`config.mk`:
```
export PLATFORM = asap7
export DESIGN_NAME = simple_cpu_v2
export DESIGN_NICKNAME = d
export VERILOG_FILES = /design/src/rtl/simple_cpu_v2_pkg.sv /design/src/rtl/simple_cpu_v2_alu.sv /design/src/rtl/simple_cpu_v2.sv
export SDC_FILE = /design/constraint.sdc
export NUM_CORES = 1
export LEC_CHECK = 0
export ABC_AREA = 1
export BUFFER_PORTS_ARGS = -buffer_cell BUFx3_ASAP7_75t_R
export CAP_MARGIN = 25
export CELL_PAD_IN_SITES_DETAIL_PLACEMENT = 0
export CELL_PAD_IN_SITES_GLOBAL_PLACEMENT = 2
export CORE_MARGIN = 1
export CORE_UTILIZATION = 34
export CORNER = BC
export DETAILED_ROUTE_END_ITERATION = 8
export GPL_TIMING_DRIVEN = 0
export PLACE_DENSITY = 0.86
export SETUP_SLACK_MARGIN = 20.0
export SLEW_MARGIN = 15
export SYNTH_ARGS = -nofsm -noshare
export SYNTH_HDL_FRONTEND = slang
export SYNTH_SLANG_ARGS = --single-unit
export TNS_END_PERCENT = 10
```
`constraint.sdc`:
```
# times in ps, capacitances in fF
create_clock -name clk -period 371 [get_ports clk]
set_input_delay 111.3 -clock clk [delete_from_list [all_inputs] [get_ports clk]]
set_output_delay 111.3 -clock clk [all_outputs]
set_load 2 [all_outputs]
```
`src/rtl/simple_cpu_v2_pkg.sv`:
```
// Shared opcodes, FSM state and ALU op encodings for the parametrised accumulator CPU.
package simple_cpu_v2_pkg;

  localparam logic [7:0] OpNop  = 8'h00;
  localparam logic [7:0] OpLdi  = 8'h01;
  localparam logic [7:0] OpLd   = 8'h02;
  localparam logic [7:0] OpSt   = 8'h03;
  localparam logic [7:0] OpAdd  = 8'h04;
  localparam logic [7:0] OpSub  = 8'h05;
  localparam logic [7:0] OpAnd  = 8'h06;
  localparam logic [7:0] OpOr   = 8'h07;
  localparam logic [7:0] OpXor  = 8'h08;
  localparam logic [7:0] OpAddi = 8'h09;
  localparam logic [7:0] OpJmp  = 8'h0A;
  localparam logic [7:0] OpJz   = 8'h0B;
  localparam logic [7:0] OpJc   = 8'h0C;
  localparam logic [7:0] OpCall = 8'h0D;
  localparam logic [7:0] OpRet  = 8'h0E;
  localparam logic [7:0] OpHalt = 8'h0F;

  localparam int unsigned FlagZ = 0;
  localparam int unsigned FlagC = 1;

  typedef enum logic [1:0] {StFetch, StExec, StMem, StHalt} state_e;

  typedef enum logic [2:0] {AluPass, AluAdd, AluSub, AluAnd, AluOr, AluXor} alu_op_e;

endpackage

```
`src/rtl/simple_cpu_v2_alu.sv`:
```
// Combinational ALU; res[DATA_W] is carry for add, borrow for sub, zero otherwise.
module simple_cpu_v2_alu
  import simple_cpu_v2_pkg::*;
#(
  parameter int unsigned DATA_W = 8
) (
  input  logic [DATA_W-1:0] a,
  input  logic [DATA_W-1:0] b,
  input  logic [2:0]        op,
  output logic [DATA_W:0]   res
);

  always_comb begin
    res = {1'b0, b};
    case (op)
      AluPass: res = {1'b0, b};
      AluAdd:  res = {1'b0, a} + {1'b0, b};
      AluSub:  res = {1'b0, a} - {1'b0, b};
      AluAnd:  res = {1'b0, a & b};
      AluOr:   res = {1'b0, a | b};
      AluXor:  res = {1'b0, a ^ b};
      default: res = {1'b0, b};
    endcase
  end

endmodule

```
`src/rtl/simple_cpu_v2.sv`:
```
// Accumulator CPU with ready/valid instruction and data buses, Z/C flags,
// conditional jumps, a CALL/RET return stack and halt/fault reporting.
module simple_cpu_v2
  import simple_cpu_v2_pkg::*;
#(
  parameter int unsigned DATA_W      = 8,
  parameter int unsigned IM_AW       = 8,
  parameter int unsigned DM_AW       = 8,
  parameter int unsigned STACK_DEPTH = 4
) (
  input  logic              clk,
  input  logic              reset,
  output logic              im_valid,
  output logic [IM_AW-1:0]  im_addr,
  input  logic              im_ready,
  input  logic [DATA_W+7:0] im_instr,
  output logic              dm_rd,
  output logic              dm_wr,
  output logic [DM_AW-1:0]  dm_addr,
  output logic [DATA_W-1:0] dm_wdata,
  input  logic [DATA_W-1:0] dm_rdata,
  input  logic              dm_ready,
  output logic [DATA_W-1:0] acc_out,
  output logic              halted,
  output logic              fault
);

  localparam int unsigned SpW = $clog2(STACK_DEPTH + 1);
  localparam logic [SpW-1:0] SpFull = SpW'(STACK_DEPTH);

  state_e              state_q;
  logic [IM_AW-1:0]    pc_q;
  logic [DATA_W-1:0]   acc_q;
  logic [1:0]          flags_q;
  logic [7:0]          op_q;
  logic [DATA_W-1:0]   operand_q;
  logic [IM_AW-1:0]    stack_q [STACK_DEPTH];
  logic [SpW-1:0]      sp_q;
  logic                im_valid_q, dm_rd_q, dm_wr_q, halted_q, fault_q;

  logic [IM_AW-1:0]    pc_inc, jmp_tgt, stack_top;
  logic [DATA_W-1:0]   alu_b;
  logic [2:0]          alu_op;
  logic [DATA_W:0]     alu_res;
  logic [1:0]          flags_new;
  logic                stop;

  assign pc_inc  = pc_q + 1'b1;
  assign jmp_tgt = operand_q[IM_AW-1:0];

  // Any of these ends execution; only a plain HALT leaves fault clear.
  assign stop = (op_q > OpHalt) || (op_q == OpHalt) ||
                (op_q == OpCall && sp_q == SpFull) ||
                (op_q == OpRet && sp_q == '0);

  always_comb begin
    stack_top = '0;
    for (int unsigned i = 0; i < STACK_DEPTH; i++) begin
      if (sp_q == SpW'(i + 1)) stack_top = stack_q[i];
    end
  end

  always_comb begin
    alu_b  = dm_rdata;
    alu_op = AluPass;
    case (op_q)
      OpLdi:   alu_b = operand_q;
      OpAddi:  begin alu_b = operand_q; alu_op = AluAdd; end
      OpAdd:   alu_op = AluAdd;
      OpSub:   alu_op = AluSub;
      OpAnd:   alu_op = AluAnd;
      OpOr:    alu_op = AluOr;
      OpXor:   alu_op = AluXor;
      default: ;
    endcase
  end

  simple_cpu_v2_alu #(
    .DATA_W(DATA_W)
  ) u_alu (
    .a  (acc_q),
    .b  (alu_b),
    .op (alu_op),
    .res(alu_res)
  );

  always_comb begin
    flags_new        = '0;
    flags_new[FlagZ] = (alu_res[DATA_W-1:0] == '0);
    flags_new[FlagC] = alu_res[DATA_W];
  end

  always_ff @(posedge clk) begin
    if (!reset) begin
      state_q    <= StFetch;
      pc_q       <= '0;
      acc_q      <= '0;
      flags_q    <= '0;
      op_q       <= '0;
      operand_q  <= '0;
      sp_q       <= '0;
      im_valid_q <= 1'b0;
      dm_rd_q    <= 1'b0;
      dm_wr_q    <= 1'b0;
      halted_q   <= 1'b0;
      fault_q    <= 1'b0;
    end else begin
      unique case (state_q)
        StFetch: begin
          if (im_valid_q && im_ready) begin
            op_q       <= im_instr[DATA_W+7:DATA_W];
            operand_q  <= im_instr[DATA_W-1:0];
            im_valid_q <= 1'b0;
            state_q    <= StExec;
          end else begin
            im_valid_q <= 1'b1;
          end
        end
        StExec: begin
          if (stop) begin
            state_q  <= StHalt;
            halted_q <= 1'b1;
            fault_q  <= (op_q != OpHalt);
          end else begin
            state_q    <= StFetch;
            im_valid_q <= 1'b1;
            pc_q       <= pc_inc;
            case (op_q)
              OpLdi, OpAddi: begin
                acc_q   <= alu_res[DATA_W-1:0];
                flags_q <= flags_new;
              end
              OpLd, OpAdd, OpSub, OpAnd, OpOr, OpXor: begin
                state_q    <= StMem;
                im_valid_q <= 1'b0;
                pc_q       <= pc_q;
                dm_rd_q    <= 1'b1;
              end
              OpSt: begin
                state_q    <= StMem;
                im_valid_q <= 1'b0;
                pc_q       <= pc_q;
                dm_wr_q    <= 1'b1;
              end
              OpJmp: pc_q <= jmp_tgt;
              OpJz:  if (flags_q[FlagZ]) pc_q <= jmp_tgt;
              OpJc:  if (flags_q[FlagC]) pc_q <= jmp_tgt;
              OpCall: begin
                for (int unsigned i = 0; i < STACK_DEPTH; i++) begin
                  if (sp_q == SpW'(i)) stack_q[i] <= pc_inc;
                end
                sp_q <= sp_q + 1'b1;
                pc_q <= jmp_tgt;
              end
              OpRet: begin
                sp_q <= sp_q - 1'b1;
                pc_q <= stack_top;
              end
              default: ;
            endcase
          end
        end
        StMem: begin
          if (dm_ready) begin
            dm_rd_q    <= 1'b0;
            dm_wr_q    <= 1'b0;
            pc_q       <= pc_inc;
            im_valid_q <= 1'b1;
            state_q    <= StFetch;
            if (dm_rd_q) begin
              acc_q   <= alu_res[DATA_W-1:0];
              flags_q <= flags_new;
            end
          end
        end
        StHalt: ;
      endcase
    end
  end

  assign im_valid = im_valid_q;
  assign im_addr  = pc_q;
  assign dm_rd    = dm_rd_q;
  assign dm_wr    = dm_wr_q;
  assign dm_addr  = operand_q[DM_AW-1:0];
  assign dm_wdata = acc_q;
  assign acc_out  = acc_q;
  assign halted   = halted_q;
  assign fault    = fault_q;

endmodule

```
==> results.rst, run 1 <==
.. list-table::
   :header-rows: 1

   * - Metric
     - Value
   * - Most frequent cells in the layout
     - INVx1_ASAP7_75t_R, BUFx3_ASAP7_75t_R, DFFHQNx1_ASAP7_75t_R, NOR2x1_ASAP7_75t_R
   * - Average cell area after synthesis
     - 0.1139 sq um
   * - Clock latency reported for the late side of the worst-skew pair
     - 48 ps
   * - Pwr per Cell Area
     - 11020 nW/um^2
   * - Final GP Congestion
     - 0.5938
   * - Final WS setup
     - 10.56 ps
   * - Max-slew violation count
     - 0
   * - Number of cells on the worst hold path
     - 1
   * - Outcome
     - completed
   * - Number of setup violations in the final report
     - 0
   * - Global routing M2 resource utilization
     - 16.54%
   * - Warnings, synthesis
     - 1
   * - Worst hold endpoint
     - dm_wr
   * - Worst vdd ir
     - 3.183 mV
   * - Count of endpoints failing hold in the final timing report
     - 0
   * - Share of cells above drive strength 1
     - 33.79%
   * - Finished Core Util
     - 40.11%
   * - DRT antenna net count
     - 0
   * - M4 Track Usage GR
     - 1.583%
   * - Syn Nets
     - 731
   * - Post-synthesis instance area
     - 79.86 sq um
   * - Hold path start
     - dm_wr
   * - Effective utilization at floorplan
     - 34.56%
   * - Most used routing layer
     - M2
   * - Ports
     - 65
   * - Min Clock Period, post-route
     - 360.4 ps
   * - HPWL after detailed placement
     - 1.429 mm
   * - Classification of the worst-slack hold path
     - reg2reg
   * - Tightest Pin Transition
     - 84.62 ps
   * - FF/Latch Area
     - 22.19 sq um
   * - Combined area of the multi-input logic cells
     - 49.86 sq um
   * - Sink count of the clock tree
     - 76
   * - Largest net degree at the start of global routing
     - 14
   * - Overall die height
     - 17.33 um
   * - Count of distinct cell types in the synthesized netlist
     - 35
   * - Top post-synthesis cells by area
     - DFFHQNx1_ASAP7_75t_R, OA21x2_ASAP7_75t_R, NOR2x1_ASAP7_75t_R
   * - Overall die area
     - 300.2 sq um
   * - TritonCTS clock tree
     - built
   * - Level count of the clock H-tree
     - 3
   * - Total grt overflow
     - 0
   * - Number of cell instances on the worst register-to-register path
     - 21
   * - Number of filler cells placed in the layout
     - 1254
   * - RSZ-0062 raised after global routing
     - yes
   * - Synth top area share
     - 27.75%
   * - Fraction of M3 tracks used by global routing
     - 15.18%
   * - Reg-to-reg endpoint
     - flags_q[0]
   * - Count of port buffers added during placement
     - 63
   * - Worst slack on hold paths
     - 36.68 ps
   * - Critical path launch point type
     - register
   * - Final layout net count
     - 822
   * - Max-capacitance violation count
     - 0
   * - Number of cells produced by synthesis
     - 701
   * - 1st-iter DRT viols
     - 85
   * - Final sum of negative setup slack
     - 0 ps
   * - Die width
     - 17.33 um
   * - Site Rows
     - 56
   * - Clock tree buffer depth
     - 2
   * - Total Wirelength
     - 1.759 mm
   * - Clock root cell
     - BUFx4_ASAP7_75t_R
   * - Total CTS buffers
     - 9
   * - Vias in the first global route
     - 5551
   * - Sequential fraction of the synthesis area
     - 27.75%
   * - Drt drc
     - 0
   * - Leakage
     - 63.68 nW
   * - Global-route wire length before repair
     - 2.802 mm
   * - CP Data Arrival Time
     - 396 ps
   * - Worst-case headroom to the max-slew limit
     - 73.56%
   * - Crit-path max FO
     - 10
   * - Average wire per cell in the routed design
     - 1.937 um
   * - FF+latch count, synth
     - 76
   * - Top cell type by total area after synthesis
     - DFFHQNx1_ASAP7_75t_R
   * - All-Layer GR Usage
     - 7.295%
   * - Most common library cell in the layout ignoring fill and taps
     - INVx1_ASAP7_75t_R
   * - Worst Path Class, Setup
     - reg2reg
   * - Worst setup slack for register-to-register paths
     - 11 ps
   * - DRT Pass-1 Iters
     - 4
   * - Launch point of the worst reg-to-reg path
     - op_q[6]
   * - Detail-routed via count per cell
     - 6.472
   * - Layout Cells excl Fill
     - 908
   * - Worst slack at placement
     - -36.13 ps
   * - Post-Place Cells
     - 876
   * - FMAX
     - 2774 MHz
   * - Placeable Area
     - 231.1 sq um
   * - Count of hold buffers inserted by post-cts repair
     - 0
   * - Data required time at the worst endpoint
     - 407 ps
   * - Final worst path period share
     - 97.15%
   * - Area growth from synthesis to layout
     - 16.07%
   * - Via count
     - 5877
   * - Layout Skew
     - 3.429 ps
   * - Critical Path End Type
     - register
   * - Antenna cell count
     - 0
   * - Worst-path clk slew
     - 19 ps
-- worst max path at each step --
stage	startpoint	endpoint	slack [ps]	cells after the start
2_1_floorplan	dm_rdata[0]	flags_q[0]	-0.07	17
3_3_place_gp	dm_rdata[0]	flags_q[0]	-38	18
3_5_place_dp	dm_rdata[0]	flags_q[0]	-36	18
4_1_cts	op_q[6]	flags_q[0]	12	21
5_1_grt	op_q[6]	flags_q[0]	-3	21
6_report	op_q[6]	flags_q[0]	11	21
-- per-layer routing --
metal | part of all wire (%) | vias to the layer above | routed length [um]
M2 | 42 | 3138 | 736
M5 | 2.8 | 0 | 50
M7 | 0 | - | 0
M1 | - | 2472 | -
M4 | 5.1 | 54 | 89
M3 | 50 | 213 | 883
M6 | 0 | 0 | 0
-- timing repair --
| item | in CTS | in global routing |
|---|---|---|
| pin swaps | 13 | 9 |
| endpoints found under the setup margin | 5 | 11 |
| gates resized for setup | 2 | 7 |
| setup buffers | 17 | 0 |
-- logic make-up (layout without fill, tap and decap cells) --
| logic type | after synthesis | count (layout) | synth area share [%] |
|---|---|---|---|
| xor gates and xnor gates | 13 | 13 | 2.611 |
| buffers and inverters | 158 | 253 | 10.26 |
| and+or+nand+nor | 210 | 210 | 26.44 |
| AOI/OAI and AO/OA | 242 | 242 | 32.43 |
| adders and majority gates | 2 | 2 | 0.5112 |
| DFF | 76 | 76 | 27.75 |
-- critical path, cell delays in order (launching register included) --
cell	delay, ps
DFFHQNx1_ASAP7_75t_R	45
NAND2x2_ASAP7_75t_R	19
NOR2x2_ASAP7_75t_R	12
NAND2x2_ASAP7_75t_R	16
NOR2x2_ASAP7_75t_R	11
INVx2_ASAP7_75t_R	10
BUFx6f_ASAP7_75t_R	19
NAND2x2_ASAP7_75t_R	7
XOR2x2_ASAP7_75t_R	26
FAx1_ASAP7_75t_R	18
INVx1_ASAP7_75t_R	14
FAx1_ASAP7_75t_R	36
OAI22x1_ASAP7_75t_R	13
NOR2x1_ASAP7_75t_R	12
OAI21x1_ASAP7_75t_R	14
NOR3x1_ASAP7_75t_R	12
NAND2x1_ASAP7_75t_R	9
NOR2x1_ASAP7_75t_R	10
NAND2x1_ASAP7_75t_R	10
AOI21x1_ASAP7_75t_R	11
NAND2x1_ASAP7_75t_R	8
AOI21x1_ASAP7_75t_R	9
-- registers in the layout (all words and copies together), names as in the netlist --
| name | flops |
|---|---|
| im_valid | 1 |
| halted | 1 |
| im_addr | 8 |
| op_q | 8 |
| dm_addr | 8 |
| fault | 1 |
| dm_wr | 1 |
| sp_q | 3 |
| stack_q | 32 |
| flags_q | 2 |
| dm_rd | 1 |
| acc_out | 8 |
| state_q | 2 |
-- report_power, final --
part           total (mW)  leakage (nW)  switching [mW]  internal [mW]
Combinational       0.423          50.8           0.246          0.177
Clock               0.239          1.63           0.120          0.119
Sequential          0.360          11.2          0.0169          0.343
-- metrics by stage --
step	power, mW	area [sq um]
6_report	1.021	92.69
5_1_grt	1.055	92.69
4_1_cts	1.027	92.39
3_5_place_dp	0.7796	88.72
3_3_place_gp	0.7796	88.72
2_1_floorplan	0.7015	79.94
-- cell type report --
| cell class | count | area share, % |
|---|---|---|
| Multi-Input combinational cell | 467 | 53.80 |
| Sequential cell | 76 | 23.94 |
| Timing Repair Buffer | 80 | 7.771 |
| Inverter | 128 | 6.198 |
| Tap cell | 112 | 3.524 |
| Buffer | 30 | 2.674 |
| Clock buffer | 11 | 1.715 |
| Clock inverter | 4 | 0.3775 |
-- synthesized netlist by cell type (all sizes together) --
cell / instances
OA21: 65
XOR2: 13
OA22: 1
BUF: 30
AOI21: 32
AO21: 65
NOR2: 78
AND4: 3
OR2: 2
OA211: 10
FA: 2
NOR3: 4
DFFHQN: 76
AO221: 1
OR3: 1
AOI22: 2
INV: 128
AND3: 27
OAI21: 38
AOI211: 2
AO32: 9
AO22: 15
NAND2: 62
OAI22: 2
NAND3: 16
AND2: 17
(Power assumes the default switching activity.)
==> run 2, diff against run 1 <==
Settings changed: SETUP_SLACK_MARGIN 20.0 to 30.0, SKIP_LAST_GASP set to 1.
==> results.rst, run 2 (same netlist as run 1, synthesis figures left out) <==
.. list-table::
   :header-rows: 1

   * - Metric
     - Value
   * - Layout Skew
     - 3.355 ps (-0.07361 ps)
   * - Antenna cell count
     - 0 (unchanged)
   * - Final sum of negative setup slack
     - 0 ps (unchanged)
   * - Comb pwr share
     - 41.3% (about the same)
   * - Switch Pwr
     - 0.3808 mW (-0.46%)
   * - Total CTS buffers
     - 9 (unchanged)
   * - DRT antenna net count
     - 0 (unchanged)
   * - Total Wirelength
     - 1.758 mm (about the same)
   * - Total M4 wirelength after detailed routing
     - 87 um (-2.2%)
   * - Worst slack on hold paths
     - 36.68 ps (-0.001800 ps)
   * - Min Clock Period, post-route
     - 360.8 ps (+0.3498 ps)
   * - Area growth from synthesis to layout
     - 15.70%
   * - Worst-case headroom to the max-slew limit
     - 73.49% (about the same)
   * - Level count of the clock H-tree
     - 3 (unchanged)
   * - Vias in the first global route
     - 5551 (unchanged)
   * - 1st-iter DRT viols
     - 85 (unchanged)
   * - Drt drc
     - 0 (unchanged)
   * - HPWL after detailed placement
     - 1.429 mm (unchanged)
   * - DRT Pass-1 Iters
     - 2 (-2)
   * - M2 layer wirelength in the final routing
     - 738 um (+0.27%)
   * - M3 WL post-DR
     - 883 um (unchanged)
   * - Total power
     - 1.019 mW (-0.22%)
   * - Final layout net count
     - 822 (unchanged)
   * - Max-capacitance violation count
     - 0 (unchanged)
   * - Most frequent cells in the layout
     - INVx1_ASAP7_75t_R, BUFx3_ASAP7_75t_R, DFFHQNx1_ASAP7_75t_R, NOR2x1_ASAP7_75t_R
   * - TritonCTS clock tree
     - built
   * - Clock latency reported for the late side of the worst-skew pair
     - 48 ps (about the same)
   * - Overall die area
     - 300.2 sq um (unchanged)
   * - Max-slew violation count
     - 0 (unchanged)
   * - Design internal power
     - 0.6382 mW (about the same)
   * - Flip-flop count of the largest register after layout
     - 32 (unchanged)
   * - FMAX
     - 2772 MHz (about the same)
   * - Worst vdd ir
     - 3.180 mV (about the same)
   * - Finished Core Util
     - 39.99% (-0.13 points)
   * - Overall die height
     - 17.33 um (unchanged)
   * - Clock network fraction of total power
     - 23.4% (about the same)
   * - Fraction of M3 tracks used by global routing
     - 15.18% (unchanged)
   * - Sink count of the clock tree
     - 76 (unchanged)
   * - Pwr per Cell Area
     - 11030 nW/um^2 (about the same)
   * - Placeable Area
     - 231.1 sq um (unchanged)
   * - Hold path start
     - dm_wr
   * - Reg with most FFs
     - stack_q
   * - M4 Track Usage GR
     - 1.583% (unchanged)
   * - Critical path launch point type
     - register
   * - Count of hold buffers inserted by post-cts repair
     - 0 (unchanged)
   * - Number of setup violations in the final report
     - 0 (unchanged)
   * - Via count
     - 5888 (+0.19%)
   * - Final GP Congestion
     - 0.5938 (unchanged)
   * - Launch point of the worst reg-to-reg path
     - op_q[6]
   * - Total grt overflow
     - 0 (unchanged)
   * - Global routing M2 resource utilization
     - 16.54% (unchanged)
   * - Classification of the worst-slack hold path
     - reg2reg
   * - Ports
     - 65 (unchanged)
   * - Count of port buffers added during placement
     - 63 (unchanged)
   * - Critical Path Start
     - op_q[6]
   * - Data required time at the worst endpoint
     - 407 ps (about the same)
   * - Effective utilization at floorplan
     - 34.56% (unchanged)
   * - Tightest Pin Transition
     - 84.83 ps (+0.2088 ps)
   * - Clock root cell
     - BUFx4_ASAP7_75t_R
   * - Crit-path max FO
     - 10 (unchanged)
   * - Largest net degree at the start of global routing
     - 14 (unchanged)
   * - All-Layer GR Usage
     - 7.295% (unchanged)
   * - CP Data Arrival Time
     - 396 ps (about the same)
   * - Clock tree buffer depth
     - 2 (unchanged)
   * - Switching share of power
     - 37.37% (-0.090 points)
   * - RSZ-0062 raised after global routing
     - yes
   * - Die width
     - 17.33 um (unchanged)
   * - Average wire per cell in the routed design
     - 1.936 um (about the same)
   * - Final worst path period share
     - 97.25% (about the same)
   * - Leakage
     - 63.31 nW (-0.58%)
   * - Register share of total power
     - 35.3% (about the same)
   * - Worst-path clk slew
     - 19 ps (about the same)
   * - Worst setup slack for register-to-register paths
     - 10 ps (about the same)
   * - Outcome
     - completed
   * - Count of endpoints failing hold in the final timing report
     - 0 (unchanged)
   * - Worst Path Class, Setup
     - reg2reg
   * - Most common library cell in the layout ignoring fill and taps
     - INVx1_ASAP7_75t_R
   * - Most used routing layer
     - M2
   * - Share of cells above drive strength 1
     - 33.04% (-0.75 points)
   * - Global-route wire length before repair
     - 2.802 mm (unchanged)
   * - Site Rows
     - 56 (unchanged)
   * - Detail-routed via count per cell
     - 6.485 (+0.19%)
   * - Critical Path End Type
     - register
-- run 2: changes by cell type in the layout (fill, tap and decap cells not counted) --
cell | previous run | this run
BUFx4f_ASAP7_75t_R | 1 | 0
AND3x1_ASAP7_75t_R | 26 | 27
INVx1_ASAP7_75t_R | 120 | 121
AND3x2_ASAP7_75t_R | 1 | 0
NOR2x2_ASAP7_75t_R | 9 | 8
NOR2x1_ASAP7_75t_R | 69 | 70
NAND2x1_ASAP7_75t_R | 47 | 50
BUFx3_ASAP7_75t_R | 78 | 79
INVx2_ASAP7_75t_R | 7 | 6
NAND2x2_ASAP7_75t_R | 15 | 12
-- run 2: critical path, cell delays in order (launching register included) --
cell	delay [ps]
DFFHQNx1_ASAP7_75t_R	45
NAND2x2_ASAP7_75t_R	19
NOR2x2_ASAP7_75t_R	12
NAND2x2_ASAP7_75t_R	16
NOR2x2_ASAP7_75t_R	11
INVx2_ASAP7_75t_R	10
BUFx6f_ASAP7_75t_R	19
NAND2x2_ASAP7_75t_R	7
XOR2x2_ASAP7_75t_R	26
FAx1_ASAP7_75t_R	18
INVx1_ASAP7_75t_R	14
FAx1_ASAP7_75t_R	36
OAI22x1_ASAP7_75t_R	13
NOR2x1_ASAP7_75t_R	12
OAI21x1_ASAP7_75t_R	14
NOR3x1_ASAP7_75t_R	12
NAND2x1_ASAP7_75t_R	9
NOR2x1_ASAP7_75t_R	11
NAND2x1_ASAP7_75t_R	10
AOI21x1_ASAP7_75t_R	11
NAND2x1_ASAP7_75t_R	8
AOI21x1_ASAP7_75t_R	9
-- run 2: power groups by stage --
stage / combinational, mW / sequential, mW / clock, mW
after floorplan: 0.330 / 0.372 / 0
after global placement: 0.406 / 0.374 / 0
after detailed placement: 0.406 / 0.374 / 0
after CTS: 0.424 / 0.360 / 0.243
after global routing: 0.442 / 0.361 / 0.251
final: 0.421 / 0.360 / 0.238
-- run 2: what timing repair did --
action                                  in CTS  in global routing
gates cloned                                 0                  0
setup buffers                               17                  0
endpoints found under the setup margin       7                 12
pin swaps                                   13                  0
resized for setup                            2                  0
-- run 2: metal layers --
layer / vias up / share of wire (%)
M7: - / 0
M4: 54 / 4.9
M5: 0 / 2.8
M2: 3150 / 42
M6: 0 / 0
M1: 2472 / -
M3: 212 / 50
-- run 2: layout make-up --
| class | instances | area, sq um |
|---|---|---|
| buffer | 30 | 2.479 |
| clock buffer | 11 | 1.589 |
| clock inverter | 4 | 0.3499 |
| fill | 1256 | 138.7 |
| inverter | 128 | 5.730 |
| multi-input combinational | 467 | 49.62 |
| sequential | 76 | 22.19 |
| tap | 112 | 3.266 |
| timing repair buffer | 80 | 7.173 |
-- run 2: path summary, 6_finish.rpt --
path / depth (start not counted) / to
worst max-delay path: 21 / flags_q[0]
worst min-delay path: 1 / dm_wr
worst min register to register: 1 / dm_wr
worst max register to register: 21 / flags_q[0]
-- run 2: through the flow --
step           area (sq um)  cells  worst slack (ps)
2_1_floorplan         79.94    701          -0.06897
4_1_cts               92.39    908             11.85
5_1_grt               92.39    908            -3.026
3_5_place_dp          88.72    876            -36.13
6_report              92.39    908             10.21
3_3_place_gp          88.72    876            -37.97
==> run 3, diff against run 2 <==
Settings changed: CORE_UTILIZATION 34 to 38, PLACE_DENSITY 0.86 to 0.9.
Clock period 371 ps to 400 ps, I/O delays scaled along.
==> results.rst, run 3 (same netlist as run 1, synthesis figures left out) <==
.. list-table::
   :header-rows: 1

   * - Metric
     - Value
   * - Clock root cell
     - BUFx4_ASAP7_75t_R
   * - Final GP Congestion
     - 0.5782 (-2.6%)
   * - Ports
     - 65 (unchanged)
   * - Tightest Pin Transition
     - 82.86 ps (-1.965 ps)
   * - Final worst path period share
     - 90.43% (-6.8 points)
   * - Classification of the worst-slack hold path
     - reg2reg
   * - Final WS setup
     - 38.29 ps (+28.09 ps)
   * - Reg with most FFs
     - stack_q
   * - Critical Path End Type
     - register
   * - Placed cell area
     - 88.46 sq um (-0.30%)
   * - Crit-path max FO
     - 5 (-5)
   * - HPWL after detailed placement
     - 1.417 mm (-0.84%)
   * - Leakage
     - 64.42 nW (+1.8%)
   * - Effective utilization at floorplan
     - 38.70% (+4.1 points)
   * - Count of endpoints failing hold in the final timing report
     - 0 (unchanged)
   * - CP Data Arrival Time
     - 398 ps (+2 ps)
   * - Total CTS buffers
     - 9 (unchanged)
   * - Drt drc
     - 0 (unchanged)
   * - Data required time at the worst endpoint
     - 436 ps (+30 ps)
   * - Worst vdd ir
     - 2.368 mV (-26%)
   * - Worst slack at placement
     - -11.33 ps (+24.80 ps)
   * - Most common library cell in the layout ignoring fill and taps
     - INVx1_ASAP7_75t_R
   * - Global-route wire length before repair
     - 2.764 mm (-1.4%)
   * - Max-capacitance violation count
     - 0 (unchanged)
   * - Count of port buffers added during placement
     - 63 (unchanged)
   * - Area growth from synthesis to layout
     - 17.40%
   * - DRT Pass-1 Iters
     - 4 (+2)
   * - Largest net degree at the start of global routing
     - 17 (+3)
   * - Worst Path Class, Setup
     - reg2reg
   * - Clock latency reported for the late side of the worst-skew pair
     - 51 ps (+2 ps)
   * - Level count of the clock H-tree
     - 3 (unchanged)
   * - Min Clock Period, post-route
     - 361.7 ps (+0.9148 ps)
   * - Die width
     - 16.50 um (-4.8%)
   * - TritonCTS clock tree
     - built
   * - Flip-flop count of the largest register after layout
     - 32 (unchanged)
   * - Layout Cells excl Fill
     - 915 (+0.77%)
   * - Worst slack on hold paths
     - 37.23 ps (+0.5480 ps)
   * - Outcome
     - completed
   * - Average wire per cell in the routed design
     - 1.927 um (-0.48%)
   * - DRT antenna net count
     - 0 (unchanged)
   * - Max-slew violation count
     - 0 (unchanged)
   * - Worst-path clk slew
     - 24 ps (+4 ps)
   * - Share of cells above drive strength 1
     - 34.12% (+1.1 points)
   * - Detail-routed via count per cell
     - 6.655 (+2.6%)
   * - All-Layer GR Usage
     - 8.084% (+0.79 points)
   * - 1st-iter DRT viols
     - 108 (+27%)
   * - Layout Skew
     - 4.270 ps (+0.9150 ps)
   * - Number of setup violations in the final report
     - 0 (unchanged)
   * - RSZ-0062 raised after global routing
     - yes
   * - Final layout net count
     - 834 (+1.5%)
   * - Via count
     - 6089 (+3.4%)
   * - Total Wirelength
     - 1.763 mm (+0.28%)
   * - FMAX
     - 2765 MHz (-0.25%)
   * - Overall die height
     - 16.50 um (-4.8%)
   * - Total power
     - 0.9343 mW (-8.3%)
   * - Vias in the first global route
     - 5711 (+2.9%)
   * - Clock tree buffer depth
     - 2 (unchanged)
   * - Critical path launch point type
     - register
   * - Summed area of non-filler cells in the final layout
     - 93.75 sq um (+1.5%)
   * - Overall die area
     - 272.1 sq um (-9.3%)
   * - Post-Place Cells
     - 870 (-0.68%)
   * - Number of filler cells placed in the layout
     - 1089 (-13%)
   * - Placeable Area
     - 206.3 sq um (-11%)
   * - Worst-case headroom to the max-slew limit
     - 74.11% (+0.61 points)
   * - Sink count of the clock tree
     - 76 (unchanged)
   * - Most frequent cells in the layout
     - INVx1_ASAP7_75t_R, BUFx3_ASAP7_75t_R, DFFHQNx1_ASAP7_75t_R, NOR2x1_ASAP7_75t_R
   * - Site Rows
     - 53 (-5.4%)
   * - Antenna cell count
     - 0 (unchanged)
   * - Total grt overflow
     - 0 (unchanged)
   * - Pwr per Cell Area
     - 9965 nW/um^2 (-9.7%)
## run 3: final cells by class
| class | count | area, sq um | share of cell area [%] |
|---|---|---|---|
| Buffer | 30 | 2.479 | 2.644 |
| Clock buffer | 9 | 0.9185 | 0.9798 |
| Clock inverter | 7 | 1.429 | 1.524 |
| Inverter | 128 | 5.730 | 6.112 |
| Multi-Input combinational cell | 467 | 49.56 | 52.86 |
| Sequential cell | 76 | 22.21 | 23.69 |
| Tap cell | 106 | 3.091 | 3.297 |
| Timing Repair Buffer | 92 | 8.340 | 8.896 |
## run 3: worst paths after layout
check | from | depth (start not counted) | slack (ps) | to
max | op_q[0] | 22 | 38 | flags_q[0]
min reg2reg | dm_wr | 1 | 37 | dm_wr
max reg2reg | op_q[0] | 22 | 38 | flags_q[0]
min | dm_wr | 1 | 37 | dm_wr
## run 3: stage by stage
stage / TNS, ps / utilization [%]
detailed placement: -11.33 / 42.87
global placement: -10.82 / 42.87
floorplan: 0 / -
CTS: 0 / 44.59
global route: 0 / 45.44
finish: 0 / 45.44
## run 3: repair_timing
| item | 4_1_cts | 5_1_grt |
|---|---|---|
| cloned | 0 | 0 |
| hold buffers | 0 | 0 |
| resized for setup | 4 | 3 |
| setup buffers | 13 | 16 |
| pin swaps | 5 | 14 |
| endpoints found under the setup margin | 2 | 4 |
## run 3: worst max-delay path, cell delays in order, from the launching register on
cell and delay, ps:
DFFHQNx2_ASAP7_75t_R 49, INVx4_ASAP7_75t_R 7, NAND2x2_ASAP7_75t_R 11, INVx2_ASAP7_75t_R 9, NAND2x2_ASAP7_75t_R 13, BUFx12f_ASAP7_75t_R 16, OAI21x1_ASAP7_75t_R 9, NAND2x2_ASAP7_75t_R 13
NAND2x1_ASAP7_75t_R 8, XOR2x2_ASAP7_75t_R 26, FAx1_ASAP7_75t_R 18, INVx1_ASAP7_75t_R 15, FAx1_ASAP7_75t_R 42, OAI22x1_ASAP7_75t_R 13, NOR2x1_ASAP7_75t_R 12, OAI21x1_ASAP7_75t_R 13
NOR3x1_ASAP7_75t_R 11, NAND2x1_ASAP7_75t_R 8, NOR2x1_ASAP7_75t_R 10, NAND2x1_ASAP7_75t_R 10, AOI21x1_ASAP7_75t_R 11, NAND2x1_ASAP7_75t_R 8, AOI21x1_ASAP7_75t_R 9
## run 3: where the power goes
| part | switching, mW | total [mW] | internal (mW) |
|---|---|---|---|
| registers | 0.0156 | 0.333 | 0.318 |
| logic | 0.230 | 0.399 | 0.169 |
| clock network | 0.131 | 0.202 | 0.0711 |
| total | 0.376 | 0.934 | 0.558 |
## run 3: metal layers
layer  wire (um)  vias to the layer above  global-route usage, %
M7             0                        -                      0
M2           673                     3291                  17.16
M5            62                        0                  2.614
M4            94                       65                  1.583
M3           932                      236                  17.69
M6             0                        0                      0
M1             -                     2497                      -
